$ cat config.mk
export PLATFORM = ihp-sg13g2
export DESIGN_NAME = div_iter_core
export DESIGN_NICKNAME = d
export VERILOG_FILES = /design/src/rtl/div_iter_core.sv
export SDC_FILE = /design/constraint.sdc
export NUM_CORES = 1
export LEC_CHECK = 0
export BUFFER_PORTS_ARGS = -buffer_cell sg13g2_buf_2
export CAP_MARGIN = 20
export CORE_ASPECT_RATIO = 0.5
export CORE_UTILIZATION = 60
export CTS_BUF_LIST = sg13g2_buf_8
export DETAILED_ROUTE_END_ITERATION = 16
export PLACE_DENSITY = 0.84
export SYNTH_ARGS = -nofsm -noshare
export SYNTH_HDL_FRONTEND = slang
export SYNTH_SLANG_ARGS = --single-unit
$ cat constraint.sdc
create_clock -name clk -period 6.6 [get_ports clk]
set_clock_uncertainty 0.1 [all_clocks]
set_input_delay 1.32 -clock clk [delete_from_list [all_inputs] [get_ports clk]]
set_output_delay 1.32 -clock clk [all_outputs]
set_load 0.1 [all_outputs]
$ cat src/rtl/div_iter_core.sv
// Iterative radix-2 restoring unsigned divider; C = {remainder, quotient}, one bit per cycle.
// Optional macro DIV_EARLY_OUT_EN: B==0 or A<B finishes on the start edge without iterating.
//
// state | meaning
// IDLE  | input_init=1; a valid at the edge latches A/B and starts a divide
// BUSY  | one quotient bit per cycle; valid low aborts back to IDLE
// DONE  | done=1 for one cycle with C loaded, then IDLE regardless of valid
module div_iter_core #(
    parameter int WIDTH = 64
) (
    input  logic                 clk,
    input  logic                 reset,
    input  logic                 valid,
    input  logic [WIDTH-1:0]     A,
    input  logic [WIDTH-1:0]     B,
    output logic                 input_init,
    output logic                 done,
    output logic [2*WIDTH-1:0]   C
);

    localparam int CW = (WIDTH > 1) ? $clog2(WIDTH) : 1;

    typedef enum logic [1:0] {
        IDLE = 2'd0,
        BUSY = 2'd1,
        DONE = 2'd2
    } state_t;

    state_t               state_q;
    logic [CW-1:0]        cnt_q;
    logic [WIDTH-1:0]     q_q;
    logic [WIDTH-1:0]     rem_q;
    logic [WIDTH-1:0]     div_q;
    logic [2*WIDTH-1:0]   c_q;
    logic                 done_q;
    logic                 init_q;

    logic [WIDTH:0]       rem_shift_d;
    logic                 ge_d;
    logic [WIDTH-1:0]     rem_d;
    logic [WIDTH-1:0]     q_d;

    // The partial remainder stays below the divisor, so the W-bit wrap of the
    // subtraction is exact whenever the W+1-bit compare says it is taken.
    always_comb begin
        rem_shift_d = {rem_q, q_q[WIDTH-1]};
        ge_d        = (rem_shift_d >= {1'b0, div_q});
        rem_d       = ge_d ? (rem_shift_d[WIDTH-1:0] - div_q) : rem_shift_d[WIDTH-1:0];
        q_d         = {q_q[WIDTH-2:0], ge_d};
    end

    always_ff @(posedge clk or negedge reset) begin
        if (!reset) begin
            state_q <= IDLE;
            cnt_q   <= '0;
            q_q     <= '0;
            rem_q   <= '0;
            div_q   <= '0;
            c_q     <= '0;
            done_q  <= 1'b0;
            init_q  <= 1'b1;
        end else begin
            case (state_q)
                IDLE: begin
                    done_q <= 1'b0;
                    if (valid) begin
                        q_q    <= A;
                        div_q  <= B;
                        rem_q  <= '0;
                        cnt_q  <= '0;
                        init_q <= 1'b0;
`ifdef DIV_EARLY_OUT_EN
                        if (B == '0) begin
                            c_q     <= {A, {WIDTH{1'b1}}};
                            done_q  <= 1'b1;
                            state_q <= DONE;
                        end else if (A < B) begin
                            c_q     <= {A, {WIDTH{1'b0}}};
                            done_q  <= 1'b1;
                            state_q <= DONE;
                        end else begin
                            state_q <= BUSY;
                        end
`else
                        state_q <= BUSY;
`endif
                    end
                end
                BUSY: begin
                    if (!valid) begin
                        state_q <= IDLE;
                        init_q  <= 1'b1;
                    end else begin
                        q_q   <= q_d;
                        rem_q <= rem_d;
                        cnt_q <= cnt_q + CW'(1);
                        if (cnt_q == CW'(WIDTH - 1)) begin
                            c_q     <= {rem_d, q_d};
                            done_q  <= 1'b1;
                            state_q <= DONE;
                        end
                    end
                end
                DONE: begin
                    done_q  <= 1'b0;
                    init_q  <= 1'b1;
                    state_q <= IDLE;
                end
                default: begin
                    done_q  <= 1'b0;
                    init_q  <= 1'b1;
                    state_q <= IDLE;
                end
            endcase
        end
    end

    assign input_init = init_q;
    assign done       = done_q;
    assign C          = c_q;

endmodule

# After elaboration in Yosys (flattened, before gate mapping)

Index checks and enable logic that the tools add are counted.

Bits of input ports: 131
Word-level logic and storage cells: 46
Bits in registers: 330

$lt $le $gt $ge: 1
Muxes and demuxes: 20
Eq/ne operators: 7
Add/subtract/negate cells: 2
Reduce and logical (&&, ||, !) cells: 8

Operator list:

| kind                                                | number |
|---|---|
| 2-to-1 mux 64 bit                                   | 5 |
| one-hot mux 64 bit (2 select lines)                 | 2 |
| >= comparator 65 x 64 -> 1 bit                      | 1 |
| subtractor 64 bit                                   | 1 |
| 2-to-1 mux 6 bit                                    | 2 |
| one-hot mux 6 bit (2 select lines)                  | 1 |
| != test 2 bit, second input constant                | 4 |
| AND reduction 2 bit                                 | 4 |
| adder 6 x 1 -> 6 bit, second input constant         | 1 |
| equality test 6 bit, second input constant          | 1 |
| 2-to-1 mux 2 bit                                    | 3 |
| AND reduction 3 bit                                 | 2 |
| 2-to-1 mux 1 bit                                    | 5 |
| one-hot mux 2 bit (2 select lines)                  | 1 |
| != test 3 bit, second input constant                | 1 |
| equality test 2 x 1 -> 1 bit, second input constant | 1 |
| logical NOT 2 bit                                   | 1 |
| one-hot mux 1 bit (2 select lines)                  | 1 |
| nonzero test 2 bit                                  | 1 |

# Logic depth before layout (Yosys ltp)

Gate-level depths: netlist (run 1).

Depth in word-level cells: 4
Depth in mapped cells: 20

# Worst setup path before layout (run 1)

Ideal clock, no wire load.

Kind: input to register
Start point: in valid
End point: reg c_q[10] (netlist: C[10])
Path slack: 4.063 ns
Library setup time: 0.126 ns
Data required time: 6.374 ns
Stages: 9
Arrival: 2.311 ns
Path through: nor2b_1 > buf_1 > nand2_1 > buf_1 > or2_1 > buf_1 > buf_1 > buf_1 > mux2_1

Cells in the longest elaborated chain, start to end: 1

RTL lines:

| element                              | RTL line | RTL |
|---|---|---|
| from (decl)                          | 13       | `input logic valid,` |
| AND reduction 3 bit (no source line) | -        |  |
| to (signal assigned)                 | 98       | `c_q <= {rem_d, q_d};` |
| to (decl)                            | 34       | `logic [2*WIDTH-1:0] c_q;` |

Every way passes these cells.
A chain may end at the register's enable or synchronous reset.

# Worst setup path after layout (run 1)

Start point: reg div_q[28]
End point: reg rem_q[49]

Cells in the longest elaborated chain, start to end: 4

RTL lines:

| element                                                                    | RTL line | RTL |
|---|---|---|
| from (decl)                                                                | 33       | `logic [WIDTH-1:0] div_q;` |
| from (signal assigned)                                                     | 58       | `div_q <= '0;` |
| from (signal assigned)                                                     | 68       | `div_q <= B;` |
| subtractor 64 bit / >= comparator 65 x 64 -> 1 bit (equally long branches) | 48, 47   |  |
| 2-to-1 mux 64 bit *                                                        | 48       | `rem_d = ge_d ? (rem_shift_d[WIDTH-1:0] - div_q) : rem_shift_d[WIDTH-1:0];` |
| 2-to-1 mux 64 bit *                                                        | 90       | `if (!valid) begin` |
| one-hot mux 64 bit (2 select lines) *                                      | 63       | `case (state_q)` |
| to (signal assigned)                                                       | 95       | `rem_q <= rem_d;` |
| to (decl)                                                                  | 32       | `logic [WIDTH-1:0] rem_q;` |

Every way passes the cells marked *; elsewhere a longest branch is shown, timed or not. The select of a mux whose other input is x is not followed.

==> flow_metrics.tcl, run 1 <==
set metrics [dict create \
    place_congestion 0.4770 \
    netlist_area_sq_mm 0.03378 \
    synth_area_leaders "dfrbpq_1 48%, o21ai_1 8.1%, nand2_1 6.1%" \
    worst_pin_slew_ps 414.3 \
    synth_top_area_share_pct 47.86 \
    wl_metal3_mm 26.31 \
    numPortBuffers 260 \
    r2r_slack_ps 2900 \
    cts_max_path_buffers 3 \
    dpl_cell_area_sq_mm 0.03543 \
    dp_slack_ps 2917 \
    cts_root_buf "buf_8" \
    drive_above_1_share_pct 14.02 \
    critPathRequiredTime_ps 6670 \
    ys.flop_type "dfrbpq_1" \
    tns_ps 0 \
    status "completed" \
    n_antenna_cell 0 \
    post_cts_resized 0 \
    num_vias 15250 \
    fin_crit_sh_pct 56.04 \
    ys_types 35 \
    grt_pass1_wl_mm 101.0 \
    htreeDepth 3 \
    hold_viol_final 0 \
    synth_cells 2133 \
    post-route-util_pct 66.02 \
    ys_warn_count 1 \
    drtIter0Drc 846 \
    p_per_area_mw_per_mm2 120.3 \
    ys_seq_area_share_pct 47.86 \
    max_slew_margin_pct 83.48 \
    metal2Wirelength_mm 36.30 \
    grt-ovfl-total 0 \
    grt_max_degree 9 \
    drv_slew 0 \
    wl_metal4_mm 2.243 \
    setup_viol_count_final 0 \
    taps 0 \
    maxCapViolations 0 \
    tritoncts "done" \
    post-route-min-period_ps 3699 \
    clk_pin_slew_worst_paths_ps 30 \
    die_h_um 202.8 \
    syn_to_final_growth_pct 8.911 \
    postCtsSetupBuffers 0 \
    via_per_inst 6.344 \
    worst-path-max-fanout 8 \
    power.leakage_uw 1.407 \
    remaining_drc_errors 0 \
    drt_first_pass_iters 5 \
    rsz0062_at_grt "false" \
    cts_sinks 330 \
    syn_avg_cell_area_sq_um 15.84 \
    row_count 44 \
    grtUsageTotal_pct 10.95 \
    crit_type "reg -> reg" \
    final_cell_mix "330 x dfrbpq_1, 302 x o21ai_1, 285 x nand2_1" \
    numCtsBuffers 51 \
    cp-end-kind "register" \
    coreArea_sq_mm 0.05572 \
    setup_ws_ps 2901 \
    die_area_sq_mm 0.07514 \
    hold_buffers 0 \
    nets 2530 \
    fin_area_sq_mm 0.03679 \
    pin_count 261 \
    clock.fmax_ghz 0.2704 \
    die_x_um 370.6 \
    drt-wirelength-per-cell_um 26.98 \
    finalWirelength_mm 64.86 \
    synth_top_cell_by_area "dfrbpq_1" \
    critPathArrivalTime_ps 3770 \
    grt_pass1_vias 15030 \
    synth_fp_nets 2264 \
    hold_ws_ps 181.8 \
    synth_seq_cells 330 \
    hold_path.class "reg -> reg" \
    layout_commonest_cell "dfrbpq_1" \
    dpl.hpwl_mm 51.53 \
    peakVddDrop_mv 1.595 \
    clk_latency_ps 310 \
    start_util_pct 60.62 \
    startpoint_type "register" \
    drv_fanout 0 \
    ant_nets 0 \
    antenna_found_initial 0 \
]
==> through the flow <==
stage	cells	total power [uW]
after floorplan	2133	3195
after global placement	2346	3285
after detailed placement	2346	3299
after global routing	2404	4551
after CTS	2404	4429
final	2404	4426
==> critical path, cell delays in order (launching register included) <==
cell and delay (ps):
dfrbpq_1 280, xnor2_1 170, nand4_1 330, nor4_2 210, nand4_1 170, a21oi_1 90, nand2b_2 110, nor3_1 60
o21ai_1 170, a221oi_1 140, or3_1 220, a21oi_2 180, nor2_2 140, buf_1 190, buf_1 200, buf_1 170
buf_1 220, nor2_2 100, xnor2_1 110, nand3b_1 130, o21ai_1 60
==> worst paths after layout <==
check / depth (start not counted) / from / endpoint
min in group asynchronous: 2 / reset / rem_q[57]$_DFFE_PN0P_
max reg2reg: 20 / div_q[28]$_DFFE_PN0P_ / rem_q[49]$_DFFE_PN0P_
min reg2reg: 2 / C[118]$_DFFE_PN0P_ / C[118]$_DFFE_PN0P_
max: 20 / div_q[28]$_DFFE_PN0P_ / rem_q[49]$_DFFE_PN0P_
min: 2 / C[118]$_DFFE_PN0P_ / C[118]$_DFFE_PN0P_
max in group asynchronous: 7 / reset / div_q[15]$_DFFE_PN0P_
==> logic make-up (layout without fill, tap and decap cells) <==
logic type	count (synthesis)	count (layout)	synth area share [%]
AO/OA/AOI/OAI	480	480	13.50
XOR/XNOR	155	155	6.660
buffers and inverters	284	555	6.870
flip-flops	330	330	47.86
multiplexers	107	107	5.747
AND/OR/NAND/NOR	777	777	19.37
==> per-layer routing <==
metal | part of all wire, % | GRT usage [%]
Metal2 | 56 | 29.04
Metal3 | 41 | 16.00
Metal5 | 0.017 | 0
Metal4 | 3.5 | 0.07326
==> area by class of cell <==
| class | count | area, sq um |
|---|---|---|
| fillers | 2666 | 18930 |
| clock inverters | 1 | 18.14 |
| multi-input cells | 1519 | 15290 |
| clock buffers | 57 | 1344 |
| flip-flops and latches | 330 | 16170 |
| repair buffers | 435 | 3629 |
| inverters | 62 | 339.3 |
==> power breakdown <==
group,internal [uW],switching (uW)
Combinational,166,204
Clock,638,507
Sequential,2830,83.9
==> state kept, by name, summed over array words and instances (netlist names) <==
signal      flops
C             128
cnt_q           6
div_q          64
done            1
input_init      1
q_q            64
rem_q          64
state_q         2
==> synthesized netlist by cell type (22+ instances only) <==
| master | instances |
|---|---|
| nand2_1 | 285 |
| a21oi_1 | 128 |
| nand3_1 | 23 |
| nor3_1 | 29 |
| buf_1 | 145 |
| and2_1 | 84 |
| xor2_1 | 30 |
| nand2b_1 | 63 |
| buf_2 | 48 |
| nand4_1 | 22 |
| o21ai_1 | 302 |
| inv_1 | 61 |
| mux2_1 | 107 |
| nor2_1 | 138 |
| nor2b_1 | 66 |
| dfrbpq_1 | 330 |
| xnor2_1 | 125 |
Power figures use the tool's default switching activity.
==> run 2, diff against run 1 <==
clock period = 3.45 ns   (was 6.6 ns; I/O delays follow)
==> run 2 against run 1 <==
Net effect:
- combinational power rose by 94%
- power rose by 92%
- fmax rose by 18%
- first-iteration DRC count fell by 2.5%
- sequential share of layout area fell by 0.17 points
- highest routed layer unchanged
- sequential cell count did not move
- final cell count rose by 0.58%
- clock power rose by 91%
- critical path depth fell by 3
- setup slack got worse by 2600 ps
- via count rose by 0.79%
- die area did not move
==> flow_metrics.tcl, run 2 (same netlist as run 1, synthesis figures left out) <==
set metrics [dict create \
    status "completed" \
    metal2_usage_pct 28.52 \
    drive_above_1_share_pct 14.47 \
    tns_ps 0 \
    p_per_area_mw_per_mm2 229.7 \
    min_to "C[109]$_DFFE_PN0P_" \
    startpoint_type "register" \
    n_antenna_cell 0 \
    numPortBuffers 260 \
    syn_to_final_growth_pct 9.340 \
    setup_viol_count_final 0 \
    finalWirelength_mm 65.52 \
    cp-end-kind "register" \
    die_x_um 370.6 \
    remaining_drc_errors 0 \
    drv_fanout 0 \
    reg2reg_depth 17 \
    die_h_um 202.8 \
    drv_slew 0 \
    taps 0 \
    internal_power_uw 6950 \
    pin_count 261 \
    drt_first_pass_iters 5 \
    worst_pin_slew_ps 403.2 \
    cts_root_buf "buf_8" \
    seqCellArea_sq_mm 0.01617 \
    htreeDepth 3 \
    final_cell_mix "330 x dfrbpq_1, 302 x o21ai_1, 285 x nand2_1" \
    grt_max_degree 9 \
    tritoncts "done" \
    largest_reg_flops 128 \
    power_switching_uw 1532 \
    r2r-end "C[95]$_DFFE_PN0P_" \
    p_seq_share_pct 65.6 \
    fill_cells 2665 \
    use_metal4_pct 0.1634 \
    critPathArrivalTime_ps 3200 \
    use_metal3_pct 16.64 \
    hold_path_depth 2 \
    layout_commonest_cell "dfrbpq_1" \
    dpl.hpwl_mm 51.93 \
    place_inst 2352 \
    maxCapViolations 0 \
    r2r_slack_ps 320 \
    grt_pass1_vias 15360 \
    hold_path.class "reg -> reg" \
    pwr-share-clk_pct 25.9 \
    clk_pin_slew_worst_paths_ps 30 \
    grt-ovfl-total 0 \
    grtUsageTotal_pct 11.03 \
    cts_sinks 330 \
    crit_type "reg -> reg" \
    drtIter0Drc 825 \
    numCtsBuffers 51 \
    rsz0062_at_grt "false" \
    cts_max_path_buffers 3 \
    p_comb_share_pct 8.5 \
    via_per_inst 6.357 \
    multi_input_area_sq_mm 0.01530 \
    hold_viol_final 0 \
    start_util_pct 60.62 \
    grt_busiest_layer "Metal2" \
    clock.fmax_ghz 0.3198 \
    reg2reg_from "rem_q[26]$_DFFE_PN0P_" \
    swShare_pct 18.06 \
    clk_latency_ps 310 \
    num_vias 15370 \
    peakVddDrop_mv 4.392 \
    row_count 44 \
    coreArea_sq_mm 0.05572 \
    min_from "C[109]$_DFFE_PN0P_" \
    drt-wirelength-per-cell_um 27.10 \
    power.leakage_uw 1.400 \
    post-route-util_pct 66.28 \
    nets 2544 \
    fin_crit_sh_pct 90.63 \
    layout.cells.non_filler 2418 \
    worst-path-max-fanout 8 \
    antenna_found_initial 0 \
    post-route-min-period_ps 3127 \
    critPathRequiredTime_ps 3520 \
    max_slew_margin_pct 83.92 \
    place_congestion 0.4727 \
    grt_pass1_wl_mm 102.3 \
    die_area_sq_mm 0.07514 \
    ant_nets 0 \
]
==> run 2: changes by cell type in the layout (fill, tap and decap cells not counted), sizes merged <==
cell  change
buf      +14
==> run 2: per-layer routing <==
| metal | vias up | wire (um) | part of all wire (%) |
|---|---|---|---|
| Metal1 | 7881 | - | - |
| Metal2 | 7101 | 36440 | 56 |
| Metal3 | 382 | 26780 | 41 |
| Metal4 | 7 | 2277 | 3.5 |
| Metal5 | - | 19 | 0.029 |
==> run 2: layout make-up <==
cell class / count / share of cell area, %
repair buffers: 449 / 10.20
clock buffers: 57 / 3.640
multi-input cells: 1519 / 41.43
inverters: 62 / 0.9186
clock inverters: 1 / 0.04912
flip-flops and latches: 330 / 43.77
==> run 2: power groups by stage <==
stage / logic [uW] / registers, uW / clock network, uW
5_1_grt: 794 / 5580 / 2340
6_report: 718 / 5560 / 2200
3_5_place_dp: 701 / 5610 / 0
2_1_floorplan: 607 / 5500 / 0
4_1_cts: 707 / 5560 / 2210
3_3_place_gp: 690 / 5600 / 0
==> run 2: what timing repair did <==
item / CTS / global route
setup buffers: 0 / 8
endpoints found under the setup margin: 0 / 37
hold buffers: 0 / 0
gates resized for setup: 0 / 1
==> run 2: how the worst max path moves through the flow <==
stage          depth (start not counted)  slack [ps]                  start                     to
2_1_floorplan                         19        1050  div_q[28]$_DFFE_PN0P_  rem_q[60]$_DFFE_PN0P_
3_3_place_gp                          18         400  div_q[31]$_DFFE_PN0P_  rem_q[60]$_DFFE_PN0P_
3_5_place_dp                          18         290  rem_q[38]$_DFFE_PN0P_  rem_q[60]$_DFFE_PN0P_
4_1_cts                               18         250  rem_q[38]$_DFFE_PN0P_  rem_q[60]$_DFFE_PN0P_
5_1_grt                               18           9  rem_q[38]$_DFFE_PN0P_  rem_q[49]$_DFFE_PN0P_
6_report                              17         320  rem_q[26]$_DFFE_PN0P_      C[95]$_DFFE_PN0P_
==> run 2: per-stage QoR <==
stage | setup slack, ps | instance area, sq um | total power, uW | hold WS (ps)
global route | 9.398 | 36940 | 8717 | 192.6
floorplan | 1046 | 33780 | 6112 | 170.7
detailed placement | 289.9 | 35510 | 6313 | 177.8
global placement | 404.7 | 35510 | 6293 | 173.2
CTS | 253.6 | 36870 | 8483 | 186.1
finish | 323.4 | 36940 | 8483 | 180.9
==> run 2: critical path, cell delays in order, from the launching register on <==
cell	delay, ps
dfrbpq_1	270
xnor2_1	170
nand4_1	290
nor4_2	230
nand4_1	170
a21oi_1	90
nand2b_2	110
nor3_2	50
o21ai_1	160
a221oi_1	140
or3_1	210
a21oi_2	170
nor2_2	120
buf_1	150
buf_1	200
nor2_1	120
xnor2_1	120
o21ai_1	110
